**src/rtl/pps_timer_pkg.sv**
```systemverilog
`default_nettype none
// ============================================================================
// Module   : pps_timer_pkg
// Brief    : Shared constants and types for the PPS NCO timer.
// Revision : 1.0  initial release
// ============================================================================
package pps_timer_pkg;

    // Selection index width and synchroniser depth
    localparam int SEL_W      = 4;
    localparam int SYNC_DEPTH = 2;

    // Configuration map entries above the increment bank
    localparam logic [4:0] ADDR_PPS_COUNT = 5'd16;
    localparam logic [4:0] ADDR_PULSE_W   = 5'd17;

    typedef logic [SEL_W-1:0] sel_t;

    // Wider of two widths, used to size the config data bus
    function automatic int max_w(input int a, input int b);
        return (a > b) ? a : b;
    endfunction

endpackage
`default_nettype wire

```
**src/rtl/pps_nco_timer_if.sv**
```systemverilog
`default_nettype none
// ============================================================================
// Module   : pps_nco_timer_if
// Brief    : Config, selection, PPS and timestamp signals of the PPS NCO timer.
//            master = controlling side, slave = timer.
// Revision : 1.0  initial release
// ============================================================================
interface pps_nco_timer_if
    import pps_timer_pkg::*;
#(
    parameter int ACC_W = 32,
    parameter int TS_W  = 64,
    parameter int CNT_W = 32
);
    localparam int DATA_W = max_w(ACC_W, CNT_W);

    logic              wr_en;
    logic [4:0]        wr_addr;
    logic [DATA_W-1:0] wr_data;
    logic              sel_step;
    logic              sel_load;
    sel_t              sel_in;
    sel_t              incr_sel;
    logic              pps_in;
    logic              pps_pulse_out;
    logic              tick;
    logic [TS_W-1:0]   ts_data;
    logic              ts_valid;
    logic              ts_ready;
    logic              ts_overrun;
    logic              ts_overrun_clr;

    modport master (
        output wr_en, wr_addr, wr_data, sel_step, sel_load, sel_in,
               pps_in, ts_ready, ts_overrun_clr,
        input  incr_sel, pps_pulse_out, tick, ts_data, ts_valid, ts_overrun
    );

    modport slave (
        input  wr_en, wr_addr, wr_data, sel_step, sel_load, sel_in,
               pps_in, ts_ready, ts_overrun_clr,
        output incr_sel, pps_pulse_out, tick, ts_data, ts_valid, ts_overrun
    );

endinterface
`default_nettype wire

```
**src/rtl/pps_edge_sync.sv**
```systemverilog
`default_nettype none
// ============================================================================
// Module   : pps_edge_sync
// Brief    : Synchroniser chain for the asynchronous PPS reference followed by
//            a registered single-cycle rising-edge pulse.
// Revision : 1.0  initial release
// ============================================================================
module pps_edge_sync
    import pps_timer_pkg::*;
(
    input  wire logic clk_pps,
    input  wire logic reset_pps,
    input  wire logic pps_in,
    output logic      pps_rise
);

    logic [SYNC_DEPTH-1:0] r_sync;
    logic                  r_prev;
    logic                  r_rise;

    // Shift the reference through the chain and register the rising edge
    always_ff @(posedge clk_pps) begin
        if (reset_pps) begin
            r_sync <= '0;
            r_prev <= 1'b0;
            r_rise <= 1'b0;
        end else begin
            r_sync <= {r_sync[SYNC_DEPTH-2:0], pps_in};
            r_prev <= r_sync[SYNC_DEPTH-1];
            r_rise <= r_sync[SYNC_DEPTH-1] & ~r_prev;
        end
    end

    assign pps_rise = r_rise;

endmodule
`default_nettype wire

```
**src/rtl/pps_nco_timer.sv**
```systemverilog
`default_nettype none
// ============================================================================
// Module   : pps_nco_timer
// Brief    : NCO-driven time counter and programmable PPS generator with a
//            selectable increment bank and optional PPS timestamp capture.
//            Build option: define PPS_NCO_TS_EN to include the capture path.
// Revision : 1.0  initial release
// ============================================================================
module pps_nco_timer
    import pps_timer_pkg::*;
#(
    parameter int                ACC_W         = 32,
    parameter int                TS_W          = 64,
    parameter int unsigned       TIME_INCR     = 10,
    parameter int                NSEL          = 4,
    parameter int                CNT_W         = 32,
    parameter logic [ACC_W-1:0]  A_INCR_RST    = ACC_W'(32'h8000_0000),
    parameter logic [CNT_W-1:0]  PPS_COUNT_RST = CNT_W'(100000),
    parameter logic [CNT_W-1:0]  PULSE_W_RST   = CNT_W'(25000)
)(
    input  wire logic        clk_pps,
    input  wire logic        reset_pps,
    pps_nco_timer_if.slave   bus
);

    localparam int         IDX_W         = (NSEL > 1) ? $clog2(NSEL) : 1;
    localparam sel_t       SEL_LAST      = sel_t'(NSEL - 1);
    localparam logic [4:0] INCR_ADDR_END = 5'(NSEL);

    logic [ACC_W-1:0] r_incr [NSEL];
    logic [CNT_W-1:0] r_pps_count;
    logic [CNT_W-1:0] r_pulse_w;
    sel_t             r_sel;
    logic [ACC_W-1:0] r_acc;
    logic             r_tick;
    logic [TS_W-1:0]  r_time;
    logic [CNT_W-1:0] r_pps_ctr;
    logic             r_pps_out;

    logic [IDX_W-1:0] w_idx;
    logic [ACC_W:0]   w_sum;
    logic [CNT_W-1:0] w_cnt_eff;
    logic             w_ctr_wrap;

    assign w_idx      = r_sel[IDX_W-1:0];
    assign w_sum      = {1'b0, r_acc} + {1'b0, r_incr[w_idx]};
    // A zero period behaves as a period of one tick
    assign w_cnt_eff  = (r_pps_count == '0) ? CNT_W'(1) : r_pps_count;
    // >= so a period shrunk below the running count still wraps on the next tick
    assign w_ctr_wrap = (r_pps_ctr >= (w_cnt_eff - CNT_W'(1)));

    // Configuration writes into the increment bank and divider settings
    always_ff @(posedge clk_pps) begin
        if (reset_pps) begin
            for (int i = 0; i < NSEL; i++) begin
                r_incr[i] <= A_INCR_RST;
            end
            r_pps_count <= PPS_COUNT_RST;
            r_pulse_w   <= PULSE_W_RST;
        end else if (bus.wr_en) begin
            if (bus.wr_addr < INCR_ADDR_END) begin
                r_incr[bus.wr_addr[IDX_W-1:0]] <= bus.wr_data[ACC_W-1:0];
            end else if (bus.wr_addr == ADDR_PPS_COUNT) begin
                r_pps_count <= bus.wr_data[CNT_W-1:0];
            end else if (bus.wr_addr == ADDR_PULSE_W) begin
                r_pulse_w <= bus.wr_data[CNT_W-1:0];
            end
        end
    end

    // Increment selection: direct load has priority over stepping
    always_ff @(posedge clk_pps) begin
        if (reset_pps) begin
            r_sel <= '0;
        end else if (bus.sel_load) begin
            if (bus.sel_in <= SEL_LAST) begin
                r_sel <= bus.sel_in;
            end
        end else if (bus.sel_step) begin
            r_sel <= (r_sel == SEL_LAST) ? '0 : r_sel + sel_t'(1);
        end
    end

    // NCO accumulator; the carry out becomes the registered tick
    always_ff @(posedge clk_pps) begin
        if (reset_pps) begin
            r_acc  <= '0;
            r_tick <= 1'b0;
        end else begin
            {r_tick, r_acc} <= w_sum;
        end
    end

    // Per-tick time counter, PPS divider and pulse shaping
    always_ff @(posedge clk_pps) begin
        if (reset_pps) begin
            r_time    <= '0;
            r_pps_ctr <= '0;
            r_pps_out <= 1'b0;
        end else if (r_tick) begin
            r_time    <= r_time + TS_W'(TIME_INCR);
            r_pps_ctr <= w_ctr_wrap ? '0 : r_pps_ctr + CNT_W'(1);
            r_pps_out <= (r_pps_ctr < r_pulse_w);
        end
    end

    assign bus.incr_sel      = r_sel;
    assign bus.tick          = r_tick;
    assign bus.pps_pulse_out = r_pps_out;

`ifdef PPS_NCO_TS_EN
    logic            w_rise;
    logic [TS_W-1:0] r_ts_data;
    logic            r_ts_valid;
    logic            r_ts_overrun;

    pps_edge_sync u_edge_sync (
        .clk_pps   (clk_pps),
        .reset_pps (reset_pps),
        .pps_in    (bus.pps_in),
        .pps_rise  (w_rise)
    );

    // Timestamp holding register with valid/ready handshake and overrun flag
    always_ff @(posedge clk_pps) begin
        if (reset_pps) begin
            r_ts_data    <= '0;
            r_ts_valid   <= 1'b0;
            r_ts_overrun <= 1'b0;
        end else begin
            if (w_rise && (!r_ts_valid || bus.ts_ready)) begin
                r_ts_data  <= r_time;
                r_ts_valid <= 1'b1;
            end else if (r_ts_valid && bus.ts_ready) begin
                r_ts_valid <= 1'b0;
            end
            // A fresh overrun outranks a clear in the same cycle
            if (w_rise && r_ts_valid && !bus.ts_ready) begin
                r_ts_overrun <= 1'b1;
            end else if (bus.ts_overrun_clr) begin
                r_ts_overrun <= 1'b0;
            end
        end
    end

    assign bus.ts_data    = r_ts_data;
    assign bus.ts_valid   = r_ts_valid;
    assign bus.ts_overrun = r_ts_overrun;
`else
    logic w_unused_ts;
    assign w_unused_ts    = &{1'b0, bus.pps_in, bus.ts_ready, bus.ts_overrun_clr};
    assign bus.ts_data    = '0;
    assign bus.ts_valid   = 1'b0;
    assign bus.ts_overrun = 1'b0;
`endif

endmodule
`default_nettype wire
```
**src/flat_wrapper.sv**
```systemverilog
// flat-port wrapper written by rule: the top's interface ports become plain ports
module pps_nco_timer_flat import pps_timer_pkg::*;
#(
    parameter int                ACC_W         = 32,
    parameter int                TS_W          = 64,
    parameter int unsigned       TIME_INCR     = 10,
    parameter int                NSEL          = 4,
    parameter int                CNT_W         = 32,
    parameter logic [ACC_W-1:0]  A_INCR_RST    = ACC_W'(32'h8000_0000),
    parameter logic [CNT_W-1:0]  PPS_COUNT_RST = CNT_W'(100000),
    parameter logic [CNT_W-1:0]  PULSE_W_RST   = CNT_W'(25000)
)
  (clk_pps, reset_pps, bus_wr_en, bus_wr_addr, bus_wr_data, bus_sel_step, bus_sel_load, bus_sel_in, bus_pps_in, bus_ts_ready, bus_ts_overrun_clr, bus_incr_sel, bus_pps_pulse_out, bus_tick, bus_ts_data, bus_ts_valid, bus_ts_overrun);
  pps_nco_timer_if #(.ACC_W(ACC_W), .TS_W(TS_W), .CNT_W(CNT_W)) bus_i ();
  input  wire logic clk_pps;
  input  wire logic reset_pps;
  input wire logic [$bits(bus_i.wr_en)-1:0] bus_wr_en;
  input wire logic [$bits(bus_i.wr_addr)-1:0] bus_wr_addr;
  input wire logic [$bits(bus_i.wr_data)-1:0] bus_wr_data;
  input wire logic [$bits(bus_i.sel_step)-1:0] bus_sel_step;
  input wire logic [$bits(bus_i.sel_load)-1:0] bus_sel_load;
  input wire logic [$bits(bus_i.sel_in)-1:0] bus_sel_in;
  input wire logic [$bits(bus_i.pps_in)-1:0] bus_pps_in;
  input wire logic [$bits(bus_i.ts_ready)-1:0] bus_ts_ready;
  input wire logic [$bits(bus_i.ts_overrun_clr)-1:0] bus_ts_overrun_clr;
  output wire logic [$bits(bus_i.incr_sel)-1:0] bus_incr_sel;
  output wire logic [$bits(bus_i.pps_pulse_out)-1:0] bus_pps_pulse_out;
  output wire logic [$bits(bus_i.tick)-1:0] bus_tick;
  output wire logic [$bits(bus_i.ts_data)-1:0] bus_ts_data;
  output wire logic [$bits(bus_i.ts_valid)-1:0] bus_ts_valid;
  output wire logic [$bits(bus_i.ts_overrun)-1:0] bus_ts_overrun;
  assign bus_i.wr_en = bus_wr_en;
  assign bus_i.wr_addr = bus_wr_addr;
  assign bus_i.wr_data = bus_wr_data;
  assign bus_i.sel_step = bus_sel_step;
  assign bus_i.sel_load = bus_sel_load;
  assign bus_i.sel_in = bus_sel_in;
  assign bus_i.pps_in = bus_pps_in;
  assign bus_i.ts_ready = bus_ts_ready;
  assign bus_i.ts_overrun_clr = bus_ts_overrun_clr;
  assign bus_incr_sel = bus_i.incr_sel;
  assign bus_pps_pulse_out = bus_i.pps_pulse_out;
  assign bus_tick = bus_i.tick;
  assign bus_ts_data = bus_i.ts_data;
  assign bus_ts_valid = bus_i.ts_valid;
  assign bus_ts_overrun = bus_i.ts_overrun;
  pps_nco_timer #(.ACC_W(ACC_W), .TS_W(TS_W), .TIME_INCR(TIME_INCR), .NSEL(NSEL), .CNT_W(CNT_W), .A_INCR_RST(A_INCR_RST), .PPS_COUNT_RST(PPS_COUNT_RST), .PULSE_W_RST(PULSE_W_RST)) u_core (.clk_pps(clk_pps), .reset_pps(reset_pps), .bus(bus_i));
endmodule
```
**config.mk**
```make
export PLATFORM = ihp-sg13g2
export DESIGN_NAME = pps_nco_timer_flat
export DESIGN_NICKNAME = d
export VERILOG_FILES = /design/src/rtl/pps_timer_pkg.sv /design/src/rtl/pps_nco_timer_if.sv /design/src/rtl/pps_edge_sync.sv /design/src/rtl/pps_nco_timer.sv /design/src/flat_wrapper.sv
export SDC_FILE = /design/constraint.sdc
export NUM_CORES = 1
export LEC_CHECK = 0
export CAP_MARGIN = 20
export CORE_MARGIN = 20
export CORE_UTILIZATION = 57
export CTS_CLUSTER_SIZE = 8
export DETAILED_ROUTE_END_ITERATION = 10
export DONT_BUFFER_PORTS = 1
export GPL_TIMING_DRIVEN = 0
export PLACE_DENSITY = 0.81
export SYNTH_ARGS = -nofsm -noshare
export SYNTH_HDL_FRONTEND = slang
export SYNTH_SLANG_ARGS = --single-unit
export TNS_END_PERCENT = 20
```
**constraint.sdc**
```tcl
create_clock -name clk_pps -period 2.8 [get_ports clk_pps]
set_input_delay 0.28 -clock clk_pps [delete_from_list [all_inputs] [get_ports clk_pps]]
set_output_delay 0.28 -clock clk_pps [all_outputs]
set_load 0.005 [all_outputs]
```
==> results.txt, run 1 <==
----------------------------------------------------
[Clock tree]
  Depth of the CTS H-tree ... 3
  Number of buffers created by CTS ... 42
  Worst-case clock buffer depth ... 3
  CTS Root Cell ... sg13g2_buf_8
  Clock sinks ... 264
  Clock transition time at the flip-flop clock pins of the worst setup and hold paths ... 0.03 ns
  Skew-Pair Late Insertion Delay ... 0.31 ns
  # hold bufs at CTS ... 0
  Clock tree from TritonCTS ... done

[Power and ir drop]
  Proportion of power drawn by combinational gates ... 0.049
  Standby leakage power ... 1110 nW
  Cell area power density ... 261 mW/mm^2
  Int Power ... 7.61 mW
  Clock Power Share ... 0.385
  Net Sw Power ... 1.48 mW
  Sequential cell fraction of total power ... 0.566
  IR Drop Worst-Case VDD ... 0.0254 V
  Switching Share ... 0.163

[Global route]
  Vias in the first global route ... 14263
  Global-route Metal2 utilization ... 0.299
  Metal4 track demand over resource in global routing ... 0.00683
  Pin count of the biggest net entering global routing ... 9
  Initial antenna violation count ... 0
  Global-route wire length before repair ... 101000 microns
  Overflow left after global routing ... 0
  Metal3 GRT Util ... 0.196
  GRT Resource Usage Total ... 0.123
  Routing layer with the top usage in global route ... Metal2

[Routing]
  Pre-Repair DR Iteration Count ... 5
  Total routed wirelength ... 67100 microns
  DR vias ... 14778
  Number of DRC markers after the initial detailed-route iteration ... 994
  Routed wire length on Metal4 ... 4670 microns
  Via count normalized by instance count ... 5.97
  Routed wire length on Metal3 ... 29800 microns
  WL Metal2 ... 32400 microns
  Post-route DRC ... 0
  WL/cell ... 27.1 microns
  Number of nets still failing antenna checks after routing ... 0

[Placed design]
  Placed insts ... 2380
  Worst setup timing slack at the placement stage ... -0.982 ns
  HPWL after detailed placement ... 51700 microns
  Final weighted congestion in routability-driven placement ... 0.541
  IO Port Bufs ... 0

[Min path]
  Hold Path Class ... primary input to register

[Final layout]
  Number of inserted filler cells in the final layout ... 2282
  Final core utilization ... 0.706
  Post-Layout Cell Count ... 2477
  Final net count ... 2521
  Antenna Diode Count ... 0
  Area growth, synth to finish ... 20.2%
  Share of layout cells above drive strength 1 ... 0.0626
  Multi-input logic area ... 0.0133 sq mm
  Sequential cell area ... 0.0129 sq mm

[Synth]
  Library cell with the largest summed area after synthesis ... sg13g2_dfrbpq_1
  Synth top area share ... 0.446
  Cell area after technology mapping ... 0.0290 sq mm
  Synth area leaders ... sg13g2_dfrbpq_1 45%, sg13g2_nand2_1 11%, sg13g2_o21ai_1 6.6%
  Unique cell type count in the Yosys netlist ... 35
  Sequential-to-total area share from yosys stat ... 0.446
  Synthesized instance count ... 1966
  Mean Syn Cell Area ... 14.7 sq um
  Yosys synthesis warning count ... 1
  Total of flip-flops plus latches after synthesis ... 264

[Outcome]
  Violated checks ... setup timing
  Run status ... complete, but fails checks

[Setup path]
  Crit path max-delay family ... simple AND/OR/NAND/NOR gates
  Arrival time of the worst setup path ... 3.08 ns
  Cell breakdown of the critical path ... buf_4 > or2_1 > or4_1 > buf_8 > or2_1 > or4_1 > xnor2_1 > a221oi_1 > and4_2 > o21ai_1 > a21o_1 > nand4_1 > nand3_1 > o21ai_1 > buf_4 > buf_16 > buf_16 > buf_16 > buf_16 > nor2_2
  Library cell contributing the largest single delay on the critical path ... sg13g2_and4_2
  Library cell appearing most often on the critical path ... sg13g2_buf_16
  Crit path launch type ... register
  Type of element capturing the critical path ... register
  Required time of the worst setup path ... 2.99 ns
  Buffers & Inverters on Critical Path ... 7
  Maximum fanout encountered on the critical timing path ... 8
  Crit Path Category ... register to register
  CP max stage delay ... 0.25 ns

[Timing]
  Fin worst setup slack ... -0.0900 ns
  Post-route fraction of the period consumed by the critical path ... 1.03
  Clock period minus final worst setup slack ... 2.89 ns
  Final number of hold-violating endpoints ... 0
  Upper clock frequency limit ... 0.346 GHz
  Slew of the pin with the lowest slew margin ... 0.294 ns
  Final setup fails ... 25
  Pins over their fanout limit ... 0
  Worst Skew ... 0.0107 ns
  Unrepaired setup endpoints after global routing ... true
  Count of pins over their slew limit ... 0
  Slew HR ... 0.883

[Floorplanning]
  Die Area ... 0.0705 sq mm
  Chip Width ... 266 microns
  Count of standard-cell rows ... 58
  Core area ... 0.0494 sq mm
  Ports placed on the boundary ... 121
  Vertical die dimension ... 266 microns
  Initial cell density of the core ... 0.588
  Tapcells inserted ... 0

[Job]
  Number of maximum-capacitance constraint violations ... 0

----------------------------------------------------
-- cells in the mapped netlist --
cell,count
sg13g2_and2_1,15
sg13g2_nand4_1,15
sg13g2_mux4_1,32
sg13g2_dfrbpq_1,264
sg13g2_nand3_1,53
sg13g2_nand2b_1,24
sg13g2_and4_1,7
sg13g2_or3_1,13
sg13g2_mux2_1,5
sg13g2_a21o_1,13
sg13g2_nand3b_1,3
sg13g2_tielo,1
sg13g2_tiehi,1
sg13g2_nor4_1,18
sg13g2_nor3_1,42
sg13g2_nor2_1,109
sg13g2_buf_8,6
sg13g2_a22oi_1,25
sg13g2_or4_1,7
sg13g2_xnor2_1,83
sg13g2_a221oi_1,14
sg13g2_buf_1,260
sg13g2_buf_16,2
sg13g2_o21ai_1,210
sg13g2_xor2_1,30
sg13g2_nor2b_1,15
sg13g2_inv_1,70
sg13g2_nor4_2,5
sg13g2_buf_4,17
sg13g2_nand2_1,435
sg13g2_buf_2,16
sg13g2_nor2_2,10
sg13g2_and3_1,15
sg13g2_a21oi_1,111
sg13g2_or2_1,20
-- flip-flops by register name, summed over array words and instances (netlist names), named ones only --
| name | count |
|---|---|
| u_core.r_pulse_w | 32 |
| u_core.r_pps_count | 32 |
| u_core.bus.incr_sel | 4 |
| u_core.r_acc | 32 |
| u_core.r_incr | 128 |
| u_core.bus.tick | 1 |
| u_core.bus.pps_pulse_out | 1 |
| u_core.r_pps_ctr | 32 |
-- placed cells by master, fill, tap and decap left out, types with 3 or more instances in the layout --
cell,netlist,layout
sg13g2_a21o_1,13,13
sg13g2_buf_2,16,24
sg13g2_inv_1,70,70
sg13g2_o21ai_1,210,210
sg13g2_nor3_1,42,40
sg13g2_tielo,1,66
sg13g2_nand2_1,435,433
sg13g2_buf_4,17,12
sg13g2_dfrbpq_2,0,6
sg13g2_a21oi_2,0,5
sg13g2_nand4_1,15,15
sg13g2_or2_1,20,20
sg13g2_nor2b_1,15,14
sg13g2_nor4_2,5,11
sg13g2_nor2_2,10,22
sg13g2_a221oi_1,14,14
sg13g2_a21oi_1,111,106
sg13g2_xor2_1,30,30
sg13g2_xnor2_1,83,83
sg13g2_buf_16,2,48
sg13g2_or3_1,13,13
sg13g2_dfrbpq_1,264,258
sg13g2_mux4_1,32,32
sg13g2_and2_1,15,15
sg13g2_tiehi,1,264
sg13g2_or4_1,7,7
sg13g2_nand3b_1,3,3
sg13g2_nand2b_1,24,24
sg13g2_and3_1,15,15
sg13g2_nor2_1,109,97
sg13g2_mux2_1,5,5
sg13g2_buf_8,6,21
sg13g2_nand3_1,53,53
sg13g2_buf_1,260,379
sg13g2_nor4_1,18,12
sg13g2_and4_1,7,6
sg13g2_a22oi_1,25,25
-- path summary, 6_finish.rpt --
path | slack, ns | startpoint | cells after the start | to
min | 0.1 | bus_wr_data[31] | 2 | u_core.r_pulse_w[31]
max reg2reg | -0.09 | u_core.r_pps_count[11] | 20 | u_core.r_pps_ctr[30]
max | -0.09 | u_core.r_pps_count[11] | 20 | u_core.r_pps_ctr[30]
min reg2reg | 0.28 | u_core.r_incr[3][16] | 2 | u_core.r_incr[3][16]
-- final cells by class --
class,count,area share
plain buffers,288,0.0698
multi-input cells,1329,0.382
tie cells,330,0.0687
flip-flops and latches,264,0.371
clock buffers,49,0.0581
inverters,70,0.0109
repair buffers,147,0.0389
-- routing by layer --
metal,share of wire,up-vias
Metal2,0.48,6700
Metal5,0.0037,-
Metal1,-,7331
Metal4,0.070,19
Metal3,0.44,728
-- repair_timing --
action / CTS / global route
setup buffers: 45 / 17
endpoints found under the setup margin: 48 / 40
resized for setup: 45 / 36
cloned: 0 / 0
pin swaps: 40 / 39
-- cells by family after synthesis --
group | count (synthesis) | synth area share
flip-flops | 264 | 0.446
AO/OA/AOI/OAI | 373 | 0.122
XOR/XNOR | 113 | 0.0566
other | 2 | 0.000501
buffers and inverters | 371 | 0.0997
multiplexers | 37 | 0.0452
AND/OR/NAND/NOR | 806 | 0.230
-- through the flow --
step	hold slack [ns]	instance area (sq um)	setup TNS, ns	total power, mW
2_1_floorplan	0.262	31400	0	5.47
3_3_place_gp	0.272	31400	-4.27	5.55
3_5_place_dp	0.279	32000	-22.50	5.58
4_1_cts	0.0844	34500	-0.934	9.04
5_1_grt	0.0929	34900	-5.99	9.25
6_report	0.0991	34900	-1.30	9.09
-- power by group through the flow --
| stage | clock network, mW | registers, mW | logic [mW] |
|---|---|---|---|
| 2_1_floorplan | 0 | 5.18 | 0.293 |
| 3_3_place_gp | 0 | 5.18 | 0.367 |
| 3_5_place_dp | 0 | 5.18 | 0.399 |
| 4_1_cts | 3.49 | 5.14 | 0.412 |
| 5_1_grt | 3.62 | 5.14 | 0.486 |
| 6_report | 3.50 | 5.14 | 0.449 |
-- worst reg2reg max path: cells and delay by family, from the launching register on --
kind | cells | stage delay, ns
and+or+nand+nor | 8 | 1.25
xor gates and xnor gates | 1 | 0.11
DFF | 1 | 0.17
AOI/OAI and AO/OA | 4 | 0.63
buffers and inverters | 7 | 0.60
Power figures use the tool's default switching activity.
==> inputs of run 2 (changes only) <==
Settings changed: CELL_PAD_IN_SITES_DETAIL_PLACEMENT from default to 0, CELL_PAD_IN_SITES_GLOBAL_PLACEMENT from default to 1, CORE_UTILIZATION 57 to 46, PLACE_DENSITY 0.81 to 0.82, SETUP_SLACK_MARGIN from default to 0.05.
==> run 2 against run 1 <==
Net effect: register-to-register slack worse by 0.10 ns; sequential cell count unchanged; combinational power down 2%; clock skew up 0.0022 ns; count of clock-buffer cells in the layout unchanged; die area up 20%; final area down 0.48%; fmax down 3.5%; the flow still finishes with violations (setup timing); first-iteration DRC count down 37%; critical path type unchanged.
==> results.txt, run 2 (synthesized netlist as in run 1, its figures left out) <==
----------------------------------------------------
[Outcome]
  Run status ... complete, but fails checks
  Violated checks ... setup timing

[Setup path]
  Crit Path Category ... register to register
  R2R Setup Slk ... -0.19 ns (-0.10 ns)
  Maximum fanout encountered on the critical timing path ... 8 (unchanged)
  CP max stage delay ... 0.25 ns (about the same)
  Crit path launch type ... register
  Worst reg2reg endpoint ... u_core.r_pps_ctr[30]
  Required time of the worst setup path ... 2.99 ns (about the same)
  Worst reg2reg path depth ... 22 (+10%)
  Worst r2r src ... u_core.r_pps_count[10]
  Arrival time of the worst setup path ... 3.19 ns (+0.11 ns)
  Library cell appearing most often on the critical path ... sg13g2_buf_16
  Type of element capturing the critical path ... register
  Cell breakdown of the critical path ... buf_4 > or3_1 > buf_8 > or4_1 > buf_8 > or2_1 > or4_1 > xnor2_1 > a221oi_1 > and4_2 > o21ai_1 > a21o_2 > nand4_1 > nand3_1 > buf_4 > o21ai_1 > buf_4 > buf_16 > buf_16 > buf_16 > buf_16 > nor2_2
  Library cell contributing the largest single delay on the critical path ... sg13g2_and4_2

[Placed design]
  Placement Cell Area ... 0.0320 sq mm (unchanged)
  Final weighted congestion in routability-driven placement ... 0.531 (-1.8%)
  HPWL after detailed placement ... 52700 microns (+1.9%)
  IO Port Bufs ... 0 (unchanged)

[Clock tree]
  Clock tree from TritonCTS ... done
  Number of buffers created by CTS ... 42 (unchanged)
  Skew-Pair Late Insertion Delay ... 0.32 ns (about the same)
  Clock transition time at the flip-flop clock pins of the worst setup and hold paths ... 0.03 ns (about the same)
  Clock sinks ... 264 (unchanged)
  CTS Root Cell ... sg13g2_buf_8
  Worst-case clock buffer depth ... 3 (unchanged)
  # hold bufs at CTS ... 0 (unchanged)
  Depth of the CTS H-tree ... 3 (unchanged)

[Routing]
  DR vias ... 14048 (-4.9%)
  Total routed wirelength ... 66500 microns (-0.84%)
  Number of nets still failing antenna checks after routing ... 0 (unchanged)
  Number of DRC markers after the initial detailed-route iteration ... 626 (-37%)
  WL/cell ... 27.0 microns (-0.36%)
  Post-route DRC ... 0 (unchanged)
  Via count normalized by instance count ... 5.70 (-4.5%)
  Pre-Repair DR Iteration Count ... 5 (unchanged)

[Timing]
  Final setup fails ... 29 (+16%)
  Slew of the pin with the lowest slew margin ... 0.342 ns (+0.0478 ns)
  Fin worst setup slack ... -0.194 ns (-0.104 ns)
  Count of pins over their slew limit ... 0 (unchanged)
  Slew HR ... 0.864 (-0.0191)
  Clock period minus final worst setup slack ... 2.99 ns (+0.104 ns)
  Worst Skew ... 0.0129 ns (+0.00223 ns)
  Pins over their fanout limit ... 0 (unchanged)
  Upper clock frequency limit ... 0.334 GHz (-3.5%)
  Setup TNS ... -4.38 ns (-3.07 ns)
  Final number of hold-violating endpoints ... 0 (unchanged)
  Unrepaired setup endpoints after global routing ... true
  Post-route fraction of the period consumed by the critical path ... 1.07 (+0.0373)

[Final layout]
  Final net count ... 2509 (-0.48%)
  Register with the highest flop count ... u_core.r_incr
  Post-route standard cell area excluding fillers ... 0.0347 sq mm (-0.48%)
  Antenna Diode Count ... 0 (unchanged)
  Commonest cells after routing, fill and taps aside ... 434 x sg13g2_nand2_1, 361 x sg13g2_buf_1, 264 x sg13g2_tiehi
  Area growth, synth to finish ... 19.6%
  Commonest non-fill, non-tap cell in the layout ... sg13g2_nand2_1
  Flip-flop count of the largest register, all copies and words added ... 128 (unchanged)
  Final core utilization ... 0.563 (-0.143)
  Share of layout cells above drive strength 1 ... 0.0560 (-0.00659)

[Min path]
  Worst hold path depth ... 2 (unchanged)
  Worst min-delay path startpoint ... bus_wr_data[31]
  Hold Path Class ... primary input to register
  Hold path endpoint ... u_core.r_pps_count[31]

[Floorplanning]
  Core area ... 0.0616 sq mm (+25%)
  Vertical die dimension ... 291 microns (+9.6%)
  Die Area ... 0.0847 sq mm (+20%)
  Chip Width ... 291 microns (+9.6%)
  Initial cell density of the core ... 0.471 (-0.117)
  Count of standard-cell rows ... 65 (+12%)
  Tapcells inserted ... 0 (unchanged)
  Ports placed on the boundary ... 121 (unchanged)

[Power and ir drop]
  Power, Total ... 9.08 mW (-0.11%)
  IR Drop Worst-Case VDD ... 0.0282 V (+11%)
  Cell area power density ... 262 mW/mm^2 (+0.37%)
  Standby leakage power ... 1850 nW (+66%)

[Global route]
  Pin count of the biggest net entering global routing ... 9 (unchanged)
  Initial antenna violation count ... 0 (unchanged)
  Overflow left after global routing ... 0 (unchanged)
  Global-route wire length before repair ... 100000 microns (-1.2%)
  GRT Resource Usage Total ... 0.101 (-0.0215)
  Vias in the first global route ... 14032 (-1.6%)

[Job]
  Number of maximum-capacitance constraint violations ... 0 (unchanged)

----------------------------------------------------
[run 2: per-layer routing]
metal	up-vias	wire, microns	global-route usage	part of all wire
Metal1	7311	-	-	-
Metal2	6381	32700	0.239	0.49
Metal3	354	31300	0.173	0.47
Metal4	2	2520	0	0.038
Metal5	-	6	0	0.000090
[run 2: layout make-up]
class                   count  area (sq um)
flip-flops and latches    264         12900
plain buffers             297          2550
inverters                  70           381
tie cells                 330          2400
repair buffers            126          1180
fillers                  3420         26900
multi-input cells        1329         13200
clock buffers              49          2030
[run 2: power by group]
group          total [mW]  switching, mW  internal, mW
Sequential           5.14         0.0154          5.13
Combinational       0.439          0.266         0.173
Clock                3.50           1.19          2.30
Total                9.08           1.48          7.60
[run 2: stage by stage]
stage	hold slack [ns]	cells	worst slack (ns)
finish	0.0774	2465	-0.194
global route	0.0422	2465	-0.358
CTS	0.0548	2455	-0.178
detailed placement	0.276	2380	-0.922
global placement	0.271	2294	-0.204
floorplan	0.262	2294	0.204
[run 2: what timing repair did]
action / in CTS / in global routing
resized for setup: 43 / 10
pin swaps: 36 / 23
setup buffers: 29 / 12
setup endpoints to repair: 54 / 40
[run 2: worst max path at each step]
stage / slack, ns / end / cells after the start / startpoint
3_3_place_gp: -0.20 / u_core.r_pps_ctr[18] / 20 / u_core.r_pps_count[8]
4_1_cts: -0.18 / u_core.r_pps_ctr[30] / 22 / u_core.r_pps_count[8]
6_report: -0.19 / u_core.r_pps_ctr[30] / 22 / u_core.r_pps_count[10]
5_1_grt: -0.36 / u_core.r_pps_ctr[30] / 22 / u_core.r_pps_count[9]
2_1_floorplan: 0.20 / u_core.r_pps_ctr[28] / 22 / u_core.r_pps_count[8]
3_5_place_dp: -0.92 / u_core.bus.tick / 20 / register
[run 2: critical path, delay by kind of cell, from the launching register on]
kind | cells | cell delay [ns]
buf+inv | 9 | 0.78
simple gates | 8 | 1.24
compound gates | 4 | 0.54
xor+xnor | 1 | 0.11
flops | 1 | 0.17
==> inputs of run 3 (changes only) <==
Settings changed: CORE_UTILIZATION 46 to 35, PLACE_DENSITY 0.82 to 0.66.
==> run 3 against run 2 <==
Net effect: the run still ends with setup timing unresolved; first-iteration DRC count down 6.7%; wire length rose by 5.0%; total power is 3.6% higher; setup slack gained 0.084 ns.
==> results.txt, run 3 (synthesized netlist as in run 1, its figures left out) <==
----------------------------------------------------
[Final layout]
  Final net count ... 2513 (+0.16%)
  Area growth, synth to finish ... 20.7%
  Share of layout cells above drive strength 1 ... 0.0616 (+0.00558)
  Register with the highest flop count ... u_core.r_incr
  Number of inserted filler cells in the final layout ... 5032 (+47%)
  Commonest cells after routing, fill and taps aside ... 435 x sg13g2_nand2_1, 365 x sg13g2_buf_1, 264 x sg13g2_dfrbpq_1, 264 x sg13g2_tiehi, 210 x sg13g2_o21ai_1
  Flip-flop count of the largest register, all copies and words added ... 128 (unchanged)
  Antenna Diode Count ... 0 (unchanged)
  Commonest non-fill, non-tap cell in the layout ... sg13g2_nand2_1

[Global route]
  Global-route wire length before repair ... 104000 microns (+3.4%)
  Vias in the first global route ... 14173 (+1.0%)
  Initial antenna violation count ... 0 (unchanged)
  Pin count of the biggest net entering global routing ... 9 (unchanged)
  GRT Resource Usage Total ... 0.0837 (-0.0177)
  Overflow left after global routing ... 0 (unchanged)

[Min path]
  Hold Path Class ... primary input to register
  Hold path endpoint ... u_core.r_pps_count[31]
  Worst hold path depth ... 2 (unchanged)
  Worst min-delay path startpoint ... bus_wr_data[31]

[Timing]
  Count of pins over their slew limit ... 0 (unchanged)
  Slew of the pin with the lowest slew margin ... 0.347 ns (+0.00490 ns)
  Slew HR ... 0.862 (-0.00196)
  Post-route fraction of the period consumed by the critical path ... 1.04 (-0.0299)
  Clock period minus final worst setup slack ... 2.91 ns (-0.0838 ns)
  Final number of hold-violating endpoints ... 0 (unchanged)
  Worst Skew ... 0.0122 ns (-0.000649 ns)
  Pins over their fanout limit ... 0 (unchanged)
  Upper clock frequency limit ... 0.344 GHz (+2.9%)
  Fin worst setup slack ... -0.111 ns (+0.0838 ns)
  Unrepaired setup endpoints after global routing ... true
  Final setup fails ... 28 (-3.4%)

[Clock tree]
  Skew-Pair Late Insertion Delay ... 0.28 ns (-0.04 ns)
  CTS Root Cell ... sg13g2_buf_16
  Depth of the CTS H-tree ... 3 (unchanged)
  Worst-case clock buffer depth ... 3 (unchanged)
  Number of buffers created by CTS ... 42 (unchanged)
  Clock transition time at the flip-flop clock pins of the worst setup and hold paths ... 0.03 ns (about the same)
  Clock sinks ... 264 (unchanged)
  # hold bufs at CTS ... 0 (unchanged)
  Clock tree from TritonCTS ... done

[Routing]
  Number of DRC markers after the initial detailed-route iteration ... 584 (-6.7%)
  Via count normalized by instance count ... 5.54 (-2.7%)
  Post-route DRC ... 0 (unchanged)
  DR vias ... 13685 (-2.6%)
  WL/cell ... 28.3 microns (+4.9%)
  Pre-Repair DR Iteration Count ... 4 (-1)
  Total routed wirelength ... 69900 microns (+5.0%)
  Number of nets still failing antenna checks after routing ... 0 (unchanged)

[Placed design]
  IO Port Bufs ... 0 (unchanged)
  HPWL after detailed placement ... 54000 microns (+2.6%)
  Worst setup timing slack at the placement stage ... -1.08 ns (-0.158 ns)
  Final weighted congestion in routability-driven placement ... 0.532 (about the same)

[Floorplanning]
  Tapcells inserted ... 0 (unchanged)
  Chip Width ... 328 microns (+13%)
  Initial cell density of the core ... 0.356 (-0.115)
  Core area ... 0.0815 sq mm (+32%)
  Ports placed on the boundary ... 121 (unchanged)
  Count of standard-cell rows ... 75 (+15%)
  Vertical die dimension ... 328 microns (+13%)
  Die Area ... 0.107 sq mm (+27%)

[Power and ir drop]
  Cell area power density ... 269 mW/mm^2 (+2.6%)
  IR Drop Worst-Case VDD ... 0.00881 V (-69%)
  Standby leakage power ... 3060 nW (+66%)
  Power, Total ... 9.41 mW (+3.6%)

[Setup path]
  Worst reg2reg path depth ... 22 (unchanged)
  Crit path launch type ... register
  Worst r2r src ... u_core.r_pps_count[11]
  Worst reg2reg endpoint ... u_core.r_pps_ctr[24]
  Crit Path Category ... register to register
  Launching element of the worst setup path ... u_core.r_pps_count[11]
  R2R Setup Slk ... -0.11 ns (+0.08 ns)
  Arrival time of the worst setup path ... 3.06 ns (-0.13 ns)
  Required time of the worst setup path ... 2.95 ns (-0.04 ns)
  Type of element capturing the critical path ... register
  Maximum fanout encountered on the critical timing path ... 8 (unchanged)

[Outcome]
  Violated checks ... setup timing
  Run status ... complete, but fails checks

[Job]
  Number of maximum-capacitance constraint violations ... 0 (unchanged)

----------------------------------------------------
## run 3: cell types whose count changed in the layout (fill, tap and decap cells not counted), moves of 2 or more
cell,before,now
sg13g2_nor3_1,42,40
sg13g2_buf_16,46,54
sg13g2_nor3_2,0,2
sg13g2_buf_2,24,18
sg13g2_nor2_2,11,23
sg13g2_nor4_2,8,11
sg13g2_nor4_1,15,12
sg13g2_buf_1,361,365
sg13g2_nor2_1,108,96
sg13g2_buf_8,26,18
sg13g2_buf_4,15,21
## run 3: layout make-up
cell class	instances	area [sq um]	area share
plain buffers	299	2600	0.0742
clock buffers	49	2220	0.0635
inverters	70	381	0.0109
multi-input cells	1329	13300	0.380
flip-flops and latches	264	12900	0.369
tie cells	330	2400	0.0684
repair buffers	128	1170	0.0334
## run 3: worst max-delay path by stage
stage,end,slack (ns),cells after the start
global placement,u_core.r_pps_ctr[29],-0.24,22
detailed placement,u_core.bus.tick,-1.08,20
floorplan,u_core.r_pps_ctr[28],0.20,22
finish,u_core.r_pps_ctr[24],-0.11,22
CTS,u_core.r_pps_ctr[28],-0.09,23
global route,u_core.r_pps_ctr[27],-0.24,22
## run 3: worst max-delay path, cell delays in order, from the launching register on
cell and delay, ns:
sg13g2_dfrbpq_1 0.17, sg13g2_buf_4 0.09, sg13g2_or2_1 0.11, sg13g2_buf_1 0.10, sg13g2_or4_1 0.23, sg13g2_buf_8 0.10, sg13g2_buf_1 0.10, sg13g2_or4_1 0.23
sg13g2_o21ai_1 0.17, sg13g2_a21oi_1 0.14, sg13g2_nor2_2 0.10, sg13g2_and4_1 0.19, sg13g2_o21ai_1 0.09, sg13g2_a21o_1 0.17, sg13g2_nand4_1 0.07, sg13g2_nand3_1 0.15
sg13g2_buf_4 0.12, sg13g2_o21ai_1 0.09, sg13g2_buf_4 0.14, sg13g2_buf_16 0.08, sg13g2_buf_16 0.07, sg13g2_buf_16 0.07, sg13g2_nor2_2 0.02
## run 3: metrics by stage
stage	util	cells	area, sq um	hold slack [ns]	TNS, ns
final	0.429	2469	35000	0.124	-1.98
after floorplan	-	2294	31400	0.262	0
after detailed placement	0.393	2380	32000	0.278	-22.26
after global placement	0.385	2294	31400	0.273	-5.47
after global routing	0.429	2469	35000	0.0908	-6.14
after CTS	0.426	2463	34800	0.0899	-1.64
## run 3: power by group
| part | internal (mW) | switching (mW) | total [mW] |
|---|---|---|---|
| Sequential | 5.13 | 0.0147 | 5.14 |
| Clock | 2.54 | 1.27 | 3.82 |
| Combinational | 0.172 | 0.271 | 0.443 |
| Total | 7.84 | 1.56 | 9.41 |
## run 3: timing repair
| item | in CTS | in global routing |
|---|---|---|
| setup buffers | 35 | 8 |
| setup endpoints to repair | 54 | 40 |
| gates resized for setup | 42 | 30 |
| pin swaps | 40 | 21 |
## run 3: routing by layer
layer / up-vias / wire (microns) / track usage
Metal5: - / 0 / 0
Metal4: 0 / 918 / 0
Metal2: 6205 / 34800 / 0.190
Metal3: 155 / 34200 / 0.149
Metal1: 7325 / - / -
